File: src/rtl/bcd_conv_scheduler.sv
// -----------------------------------------------------------------------------
// bcd_conv_scheduler
//
// Purpose: shares one serial binary-to-BCD converter (double dabble, one bit per
// clock) between NUM_REQ requesters. In IDLE an arbiter picks one requester and
// captures its operand. The shift-add datapath then runs for BIN_W CONV cycles.
// A single DONE cycle loads the result registers, and the result appears on the
// outputs in the following cycle.
//
// Handshake: req_ip[k] is a level request, sampled only while IDLE. The grant is
// signalled by a one-cycle ack_op[k] pulse in the cycle after capture. The
// requester drops req_ip[k] in that cycle. A request still high in the next IDLE
// cycle counts as a new request. res_valid_op is a one-cycle pulse with
// res_id_op/bcd_data_op valid alongside it. The result registers hold until the
// next completion.
//
// Timing: ack -> res_valid is BIN_W+1 cycles. Grants to continuously waiting
// requesters are BIN_W+2 cycles apart, because the arbiter samples during the
// result cycle.
//
// Configuration: define BCD_FIXED_PRIO_EN for fixed priority (requester 0
// highest, no pointer). Otherwise arbitration is round-robin from pointer p.
//
// Ports:
//   clk_1mhz       in   clock, rising edge active
//   reset_n_ip     in   asynchronous active-low reset
//   req_ip         in   [NUM_REQ]        request levels
//   binary_data_ip in   [NUM_REQ*BIN_W]  operands, requester k at [k*BIN_W +: BIN_W]
//   ack_op         out  [NUM_REQ]        capture pulse for the granted requester
//   busy_op        out  high in CONV and DONE
//   res_valid_op   out  one-cycle result pulse
//   res_id_op      out  [3]  owner of the result
//   bcd_data_op    out  [16] {thousands, hundreds, tens, units}
//   state_dbg      out  [2]  current FSM state (0 IDLE, 1 CONV, 2 DONE)
// -----------------------------------------------------------------------------
module bcd_conv_scheduler #(
    parameter int NUM_REQ = 4,
    parameter int BIN_W   = 13
) (
    input  logic                     clk_1mhz,
    input  logic                     reset_n_ip,
    input  logic [NUM_REQ-1:0]       req_ip,
    input  logic [NUM_REQ*BIN_W-1:0] binary_data_ip,
    output logic [NUM_REQ-1:0]       ack_op,
    output logic                     busy_op,
    output logic                     res_valid_op,
    output logic [2:0]               res_id_op,
    output logic [15:0]              bcd_data_op,
    output logic [1:0]               state_dbg
);

    localparam int CNT_W = $clog2(BIN_W + 1);
    localparam logic [CNT_W-1:0] LAST_BIT = CNT_W'(BIN_W - 1);

    typedef enum logic [1:0] {
        IDLE = 2'd0,
        CONV = 2'd1,
        DONE = 2'd2
    } state_t;

    state_t           state;
    logic [BIN_W-1:0] operand;
    logic [15:0]      digits;
    logic [CNT_W-1:0] bit_cnt;
    logic [2:0]       cur_id;

    logic             grant_any;
    logic [2:0]       grant_idx;
    logic [BIN_W-1:0] grant_operand;
    logic [15:0]      dabble_next;

    assign state_dbg = state;

`ifdef BCD_FIXED_PRIO_EN
    // Lowest index wins: scan downward so the last hit is the smallest index.
    always_comb begin
        grant_any = 1'b0;
        grant_idx = '0;
        for (int j = NUM_REQ - 1; j >= 0; j--) begin
            if (req_ip[j]) begin
                grant_any = 1'b1;
                grant_idx = 3'(j);
            end
        end
    end
`else
    logic [2:0]           rr_ptr;
    logic [2*NUM_REQ-1:0] req_dbl;
    logic [NUM_REQ-1:0]   req_rot;
    logic [2:0]           sel_off;
    logic [3:0]           grant_sum;
    logic [3:0]           ptr_next;

    // Rotate the requests so bit 0 is requester p. The first set bit is then
    // the offset of the winner from the pointer.
    always_comb begin
        req_dbl   = {req_ip, req_ip};
        req_rot   = req_dbl[rr_ptr +: NUM_REQ];
        grant_any = 1'b0;
        sel_off   = '0;
        for (int j = NUM_REQ - 1; j >= 0; j--) begin
            if (req_rot[j]) begin
                grant_any = 1'b1;
                sel_off   = 3'(j);
            end
        end
        grant_sum = {1'b0, rr_ptr} + {1'b0, sel_off};
        if (grant_sum >= 4'(NUM_REQ)) begin
            grant_sum = grant_sum - 4'(NUM_REQ);
        end
        grant_idx = grant_sum[2:0];
        ptr_next  = {1'b0, grant_idx} + 4'd1;
        if (ptr_next >= 4'(NUM_REQ)) begin
            ptr_next = '0;
        end
    end
`endif

    always_comb begin
        grant_operand = binary_data_ip[grant_idx*BIN_W +: BIN_W];
    end

    // One double-dabble step: correct each digit that would overflow past 9
    // when doubled, then shift the operand MSB into the units LSB. The carry
    // out of the thousands digit is dropped, which leaves the result mod 10000.
    always_comb begin
        logic [15:0] adj;
        adj = '0;
        for (int d = 0; d < 4; d++) begin
            adj[d*4 +: 4] = (digits[d*4 +: 4] >= 4'd5) ? digits[d*4 +: 4] + 4'd3
                                                         : digits[d*4 +: 4];
        end
        dabble_next = {adj[14:0], operand[BIN_W-1]};
    end

    always_ff @(posedge clk_1mhz or negedge reset_n_ip) begin
        if (!reset_n_ip) begin
            state        <= IDLE;
            operand      <= '0;
            digits       <= '0;
            bit_cnt      <= '0;
            cur_id       <= '0;
            ack_op       <= '0;
            busy_op      <= 1'b0;
            res_valid_op <= 1'b0;
            res_id_op    <= '0;
            bcd_data_op  <= '0;
`ifndef BCD_FIXED_PRIO_EN
            rr_ptr       <= '0;
`endif
        end else begin
            ack_op       <= '0;
            res_valid_op <= 1'b0;
            case (state)
                IDLE: begin
                    if (grant_any) begin
                        operand <= grant_operand;
                        cur_id  <= grant_idx;
                        digits  <= '0;
                        bit_cnt <= '0;
                        ack_op  <= NUM_REQ'(1) << grant_idx;
                        busy_op <= 1'b1;
                        state   <= CONV;
`ifndef BCD_FIXED_PRIO_EN
                        rr_ptr  <= ptr_next[2:0];
`endif
                    end
                end
                CONV: begin
                    digits  <= dabble_next;
                    operand <= {operand[BIN_W-2:0], 1'b0};
                    if (bit_cnt == LAST_BIT) begin
                        state <= DONE;
                    end else begin
                        bit_cnt <= bit_cnt + 1'b1;
                    end
                end
                DONE: begin
                    bcd_data_op  <= digits;
                    res_id_op    <= cur_id;
                    res_valid_op <= 1'b1;
                    busy_op      <= 1'b0;
                    state        <= IDLE;
                end
                default: begin
                    state   <= IDLE;
                    busy_op <= 1'b0;
                end
            endcase
        end
    end

endmodule

File: config.mk
export PLATFORM = ihp-sg13g2
export DESIGN_NAME = bcd_conv_scheduler
export DESIGN_NICKNAME = d
export VERILOG_FILES = /design/src/rtl/bcd_conv_scheduler.sv
export SDC_FILE = /design/constraint.sdc
export NUM_CORES = 1
export LEC_CHECK = 0
export BUFFER_PORTS_ARGS = -buffer_cell sg13g2_buf_2
export CORE_UTILIZATION = 50
export CTS_BUF_LIST = sg13g2_buf_2 sg13g2_buf_4 sg13g2_buf_8
export DETAILED_ROUTE_END_ITERATION = 10
export GPL_TIMING_DRIVEN = 0
export PLACE_DENSITY = 0.85
export SYNTH_ARGS = -nofsm -noshare
export SYNTH_HDL_FRONTEND = slang
export SYNTH_SLANG_ARGS = --single-unit
File: constraint.sdc
create_clock -name clk_1mhz -period 1.15 [get_ports clk_1mhz]
set_clock_uncertainty 0.15 [all_clocks]
set_input_delay 0.1725 -clock clk_1mhz [delete_from_list [all_inputs] [get_ports clk_1mhz]]
set_output_delay 0.1725 -clock clk_1mhz [all_outputs]
set_load 0.005 [all_outputs]
==> flow_summary.yaml, run 1 <==
run_status:
  run_status: "finished with violations"
  violations: "fanout limit, setup timing"
sta:
  setup_ws_ns: -0.333
  finalCritPeriodShare: 1.29
  finalHoldViolations: 0
  maxClockFrequency_mhz: 674
  worstMarginPinSlew_ns: 0.263
  setup-tns-final_ns: -4.47
  setup_violations: 20
  slew_viol_final: 0
  unrepaired_setup_endpoints_after_global_routing: "yes"
  layout_min_cycle_time_ns: 1.48
  drv_fanout: 1
  relSlewSlack: 0.895
cells_and_area:
  drive_gt1_frac: 0.309
  final_cell_count_no_fill: 583
  areaGrowthSynthToFinish_pct: 47.2
  n_antenna_cell: 0
  number_of_nets_in_the_layout: 628
detailed_routing:
  detailed_router_s_first_iteration_violation_count: 461
  drt_first_pass_iters: 5
  drc_errors: 0
  routed_wire_length_per_instance_um: 29.0
  routed_vias_inst: 6.59
  postRouteAntennaNets: 0
  via_count_of_the_routed_design: 3844
  route.final.wire_length_um: 16900
place:
  buffer_ports.inserted: 82
  gp_congestion: 0.566
  dpl.cell_count: 475
  dp_hpwl_um: 10300
power:
  cellPowerDensity_mw_per_mm2: 1070
  leakagePower_nw: 287
  ir_drop_uv: 11600
grt:
  grt_start_max_net_pins: 17
  track_usage: 0.106
  antenna_found_initial: 0
  grt_pass1_vias: 3612
  global_route.overflow_total: 0
  grt_first_pass_wirelength_um: 25400
floorplan:
  overall_die_height_um: 146
  placementRows: 29
  die-area_sq_mm: 0.0214
  start_util: 0.510
  design.core.area_sq_mm: 0.0122
  die-width_um: 146
  tapCellCount: 0
  top_level_ports: 85
worst_setup_path:
  critical_path.max_fanout: 7
  critPathCaptureType: "register"
  critPathLaunchType: "register"
  slack_of_the_worst_reg_to_reg_path_ns: -0.33
  worst-setup-path-type: "reg -> reg"
  arrival_ns: 1.53
  worstPathRequired_ns: 1.20
yosys:
  netlist_instances: 357
  synth_cell_type_count: 32
  yosys-top-cells-area: "sg13g2_dfrbpq_1 (50%), sg13g2_a22oi_1 (7.2%), sg13g2_o21ai_1 (6.6%)"
  register_area_share_after_synthesis: 0.498
  synth.avg_cell_area_sq_um: 17.4
  synth.largest_area_cell: "sg13g2_dfrbpq_1"
  ys_warn_count: 1
  ff_latch_count_synth: 63
  synth_flop_cell: "sg13g2_dfrbpq_1"
  syn_area_sq_mm: 0.00620
  synthMostInstantiatedCell: "sg13g2_dfrbpq_1"
  syn_nets: 415
  area_share_of_the_largest_cell_type_after_synthesis: 0.498
  netlist_top_cells_count: "sg13g2_dfrbpq_1 (63), sg13g2_o21ai_1 (45), sg13g2_a22oi_1 (41)"
clock_tree:
  maximum_clock_insertion_buffer_count: 2
  insertion_delay_ns: 0.33
  clock_sinks: 63
  cts_inserted_buffers: 17
  tritoncts_clock_tree: "done"
  cts.root.buffer_cell: "sg13g2_buf_4"
  cts_max_level: 4
  cts.clk_slew.worst_paths_ns: 0.03
min_path:
  worst_hold_path_type: "in -> reg"
flow_run:
  cap_violations: 0
==> critical path: stages (launching register included) <==
cell	delay [ns]
sg13g2_dfrbpq_2	0.20
sg13g2_buf_16	0.08
sg13g2_buf_16	0.07
sg13g2_nand2b_1	0.10
sg13g2_a22oi_1	0.14
sg13g2_a21oi_2	0.12
sg13g2_buf_1	0.10
sg13g2_buf_2	0.09
sg13g2_a221oi_1	0.18
sg13g2_a22oi_1	0.12
==> layout by cell type, fill, tap and decap left out, types with 3 or more instances in the layout <==
cell type / Yosys / final
sg13g2_buf_2: 6 / 107
sg13g2_dfrbpq_1: 63 / 59
sg13g2_buf_1: 10 / 49
sg13g2_inv_1: 20 / 19
sg13g2_nand3_1: 3 / 3
sg13g2_a221oi_1: 16 / 16
sg13g2_mux2_1: 18 / 18
sg13g2_a21oi_1: 7 / 3
sg13g2_a21oi_2: 1 / 5
sg13g2_a21o_1: 19 / 18
sg13g2_xnor2_1: 3 / 3
sg13g2_nor2_1: 20 / 16
sg13g2_o21ai_1: 45 / 45
sg13g2_nor2b_1: 8 / 7
sg13g2_dfrbpq_2: 0 / 4
sg13g2_dlygate4sd3_1: 0 / 52
sg13g2_nand2_1: 33 / 31
sg13g2_nor2_2: 2 / 6
sg13g2_buf_16: 2 / 5
sg13g2_buf_4: 7 / 12
sg13g2_nand2b_1: 7 / 7
sg13g2_nor3_1: 5 / 4
sg13g2_buf_8: 4 / 29
sg13g2_a22oi_1: 41 / 41
sg13g2_and2_1: 6 / 5
sg13g2_nor2b_2: 2 / 3
==> through the flow <==
stage                     hold WS [ns]  setup slack [ns]  power, mW  utilization  cell area (sq um)
after global placement           0.121            -0.248       6.74        0.572               6950
after floorplan                  0.120           -0.0178       6.14            -               6200
after global routing            0.0933            -0.431       10.2        0.751               9120
after detailed placement         0.138            -0.608       7.02        0.593               7210
final                           0.0960            -0.333       9.75        0.751               9120
after CTS                       0.0742            -0.293       9.51        0.739               8980
==> power breakdown <==
group / internal, mW / switching (mW) / total, mW
Combinational: 1.75 / 1.59 / 3.34
Clock: 1.28 / 0.666 / 1.95
Sequential: 4.06 / 0.406 / 4.47
Total: 7.09 / 2.66 / 9.75
==> state kept, by name, summed over array words and instances (netlist names) <==
signal        flops
state_dbg         2
bcd_data_op      16
rr_ptr            2
ack_op            4
res_id_op         2
digits           16
bit_cnt           4
res_valid_op      1
operand          13
busy_op           1
cur_id            2
==> cell type report <==
type / instances / area, sq um
plain buffers: 24 / 379
flip-flops and latches: 63 / 3090
inverters: 20 / 116
clock inverters: 1 / 5.44
clock buffers: 31 / 519
repair buffers: 199 / 2360
tie cells: 1 / 7.26
fillers: 476 / 3030
multi-input cells: 244 / 2640
==> timing repair <==
item,4_1_cts,5_1_grt
gates resized for setup,60,16
hold buffers,52,0
endpoints found under the setup margin,55,49
setup buffers,15,14
pin swaps,25,23
endpoints found under the hold margin,13,0
==> routing by layer <==
metal,GRT usage,vias up,routed length (um)
Metal3,0.135,265,6170
Metal2,0.294,1796,9080
Metal4,0.0179,5,1660
Metal5,0,-,15
Metal1,-,1778,-
==> cell families after synthesis <==
group                  count (synthesis)  share of synthesized area
XOR/XNOR                               5                     0.0117
other                                  1                    0.00117
flip-flops                            63                      0.498
multiplexers                          18                     0.0527
AND/OR/NAND/NOR                       92                      0.126
AO/OA/AOI/OAI                        129                      0.227
buffers and inverters                 49                     0.0843
==> worst paths after layout <==
path	end	cells past startpoint	start
min in group asynchronous	rr_ptr[1]	3	reset_n_ip
min	operand[0]	5	req_ip[0]
max	operand[3]	9	rr_ptr[0]
min reg2reg	bcd_data_op[14]	2	bcd_data_op[14]
max in group asynchronous	bcd_data_op[14]	4	reset_n_ip
max reg2reg	operand[3]	9	rr_ptr[0]
(Power assumes the default switching activity.)
==> run 2, diff against run 1 <==
--- a/config.mk
+++ b/config.mk
@@ -5,12 +5,13 @@
 export SDC_FILE = /design/constraint.sdc
 export NUM_CORES = 1
 export LEC_CHECK = 0
-export BUFFER_PORTS_ARGS = -buffer_cell sg13g2_buf_2
 export CORE_UTILIZATION = 50
 export CTS_BUF_LIST = sg13g2_buf_2 sg13g2_buf_4 sg13g2_buf_8
 export DETAILED_ROUTE_END_ITERATION = 10
+export DONT_BUFFER_PORTS = 1
 export GPL_TIMING_DRIVEN = 0
-export PLACE_DENSITY = 0.85
+export PLACE_DENSITY = 0.76
+export SETUP_SLACK_MARGIN = 0.02
 export SYNTH_ARGS = -nofsm -noshare
 export SYNTH_HDL_FRONTEND = slang
 export SYNTH_SLANG_ARGS = --single-unit
==> flow_summary.yaml, run 2 (synthesis results as in run 1) <==
worst_setup_path:
  reg2reg_from: "rr_ptr[0]"
  arrival_ns: 1.56
  critical_path.max_fanout: 7
  capture_point_of_the_worst_path: "operand[5]"
  worstPathRequired_ns: 1.20
  worst-setup-path-type: "reg -> reg"
  critPathLaunchType: "register"
  critPathCaptureType: "register"
  r2r-end: "operand[5]"
  critical_path_start: "rr_ptr[0]"
  worstRegToRegCells: 10
  slack_of_the_worst_reg_to_reg_path_ns: -0.37
cells_and_area:
  mostFrequentLayoutCell: "sg13g2_dfrbpq_1"
  drive_gt1_frac: 0.209
  number_of_nets_in_the_layout: 540
  most-common-layout-cells: "sg13g2_dfrbpq_1 (59), sg13g2_dlygate4sd3_1 (52), sg13g2_o21ai_1 (45)"
  n_antenna_cell: 0
  areaGrowthSynthToFinish_pct: 39.3
  final_design_area_no_fill_sq_mm: 0.00864
  utilization: 0.711
  largestRegisters: "bcd_data_op (16), digits (16), operand (13)"
  final_cell_count_no_fill: 494
power:
  leakagePower_nw: 318
  cellPowerDensity_mw_per_mm2: 1130
  ir_drop_uv: 15000
grt:
  antenna_found_initial: 0
  grt_pass1_vias: 3279
  track_usage: 0.0999
  grt_first_pass_wirelength_um: 23700
  grt_start_max_net_pins: 64
  global_route.overflow_total: 0
clock_tree:
  cts_inserted_buffers: 17
  maximum_clock_insertion_buffer_count: 2
  cts.root.buffer_cell: "sg13g2_buf_4"
  cts_max_level: 4
  tritoncts_clock_tree: "done"
  clock_sinks: 63
  cts.clk_slew.worst_paths_ns: 0.03
  insertion_delay_ns: 0.33
place:
  place_area_sq_mm: 0.00639
  gp_congestion: 0.585
  dpl.cell_count: 383
  dp_hpwl_um: 9370
  buffer_ports.inserted: 0
  pre_cts_slack_ns: -0.570
detailed_routing:
  routed_vias_inst: 7.04
  postRouteAntennaNets: 0
  via_count_of_the_routed_design: 3480
  drt_first_pass_iters: 5
  route.metal3.wl_um: 6390
  detailed_router_s_first_iteration_violation_count: 354
  routed_wire_length_per_instance_um: 33.2
  drc_errors: 0
  metal4RoutedLength_um: 1840
  wl_metal2_um: 8170
  route.final.wire_length_um: 16400
floorplan:
  placementRows: 29
  overall_die_height_um: 146
  die-width_um: 146
  tapCellCount: 0
  start_util: 0.510
  design.core.area_sq_mm: 0.0122
  die-area_sq_mm: 0.0214
  top_level_ports: 85
sta:
  setup_violations: 20
  setup_ws_ns: -0.367
  layout_min_cycle_time_ns: 1.52
  finalCritPeriodShare: 1.32
  relSlewSlack: 0.910
  slew_viol_final: 0
  hold_slack_ns: -0.205
  drv_fanout: 1
  finalHoldViolations: 63
  maxClockFrequency_mhz: 659
  unrepaired_setup_endpoints_after_global_routing: "yes"
  worstMarginPinSlew_ns: 0.226
run_status:
  run_status: "finished with violations"
  violations: "hold timing, fanout limit, setup timing"
flow_run:
  cap_violations: 0
min_path:
  worst_hold_path_type: "in -> async"
-- run 2: worst max-delay path: stages (launching register included) --
cell	delay [ns]
sg13g2_dfrbpq_2	0.20
sg13g2_buf_16	0.08
sg13g2_buf_16	0.06
sg13g2_nand2_2	0.05
sg13g2_a221oi_1	0.16
sg13g2_o21ai_1	0.15
sg13g2_buf_4	0.12
sg13g2_buf_8	0.08
sg13g2_buf_4	0.08
sg13g2_a221oi_1	0.16
sg13g2_a22oi_1	0.11
-- run 2: worst min path at each step --
stage                from    endpoint  slack, ns  cells past startpoint
2_1_floorplan  reset_n_ip   ack_op[0]       0.12                      0
3_3_place_gp   operand[1]  operand[1]       0.13                      2
3_5_place_dp   operand[5]  operand[5]       0.14                      2
4_1_cts        reset_n_ip  operand[8]      -0.20                      0
5_1_grt        reset_n_ip  operand[6]      -0.23                      0
6_report       reset_n_ip  operand[8]      -0.21                      0
-- run 2: metrics by stage --
stage / total power [mW] / TNS [ns]
2_1_floorplan: 6.14 / -0.177
6_report: 9.78 / -4.64
3_3_place_gp: 6.55 / -4.97
3_5_place_dp: 6.78 / -19.47
5_1_grt: 10.3 / -6.12
4_1_cts: 9.42 / -3.26
-- run 2: timing repair --
| item | 4_1_cts | 5_1_grt |
|---|---|---|
| resized for setup | 83 | 20 |
| hold buffers | 50 | 2 |
| endpoints found under the hold margin | 76 | 64 |
| cloned | 0 | 0 |
| setup endpoints to repair | 57 | 52 |
| setup buffers | 24 | 11 |
| pin swaps | 25 | 29 |
-- run 2: report_power, final --
group          switching, mW  internal [mW]  total [mW]
clock                  0.641           1.26        1.90
sequential             0.440           4.07        4.51
combinational           1.57           1.80        3.37
-- run 2: final cells by class --
| cell class | count | area, sq um |
|---|---|---|
| buffer | 26 | 459 |
| clock buffer | 30 | 510 |
| clock inverter | 1 | 5.44 |
| fill | 469 | 3520 |
| inverter | 20 | 114 |
| multi-input combinational | 244 | 2650 |
| sequential | 63 | 3090 |
| tie | 1 | 7.26 |
| timing repair buffer | 109 | 1800 |
-- run 2: routing by layer --
metal | GRT usage | vias up | part of all wire
Metal1 | - | 1599 | -
Metal4 | 0.0117 | 2 | 0.11
Metal3 | 0.137 | 264 | 0.39
Metal5 | 0 | - | 0.00097
Metal2 | 0.269 | 1615 | 0.50
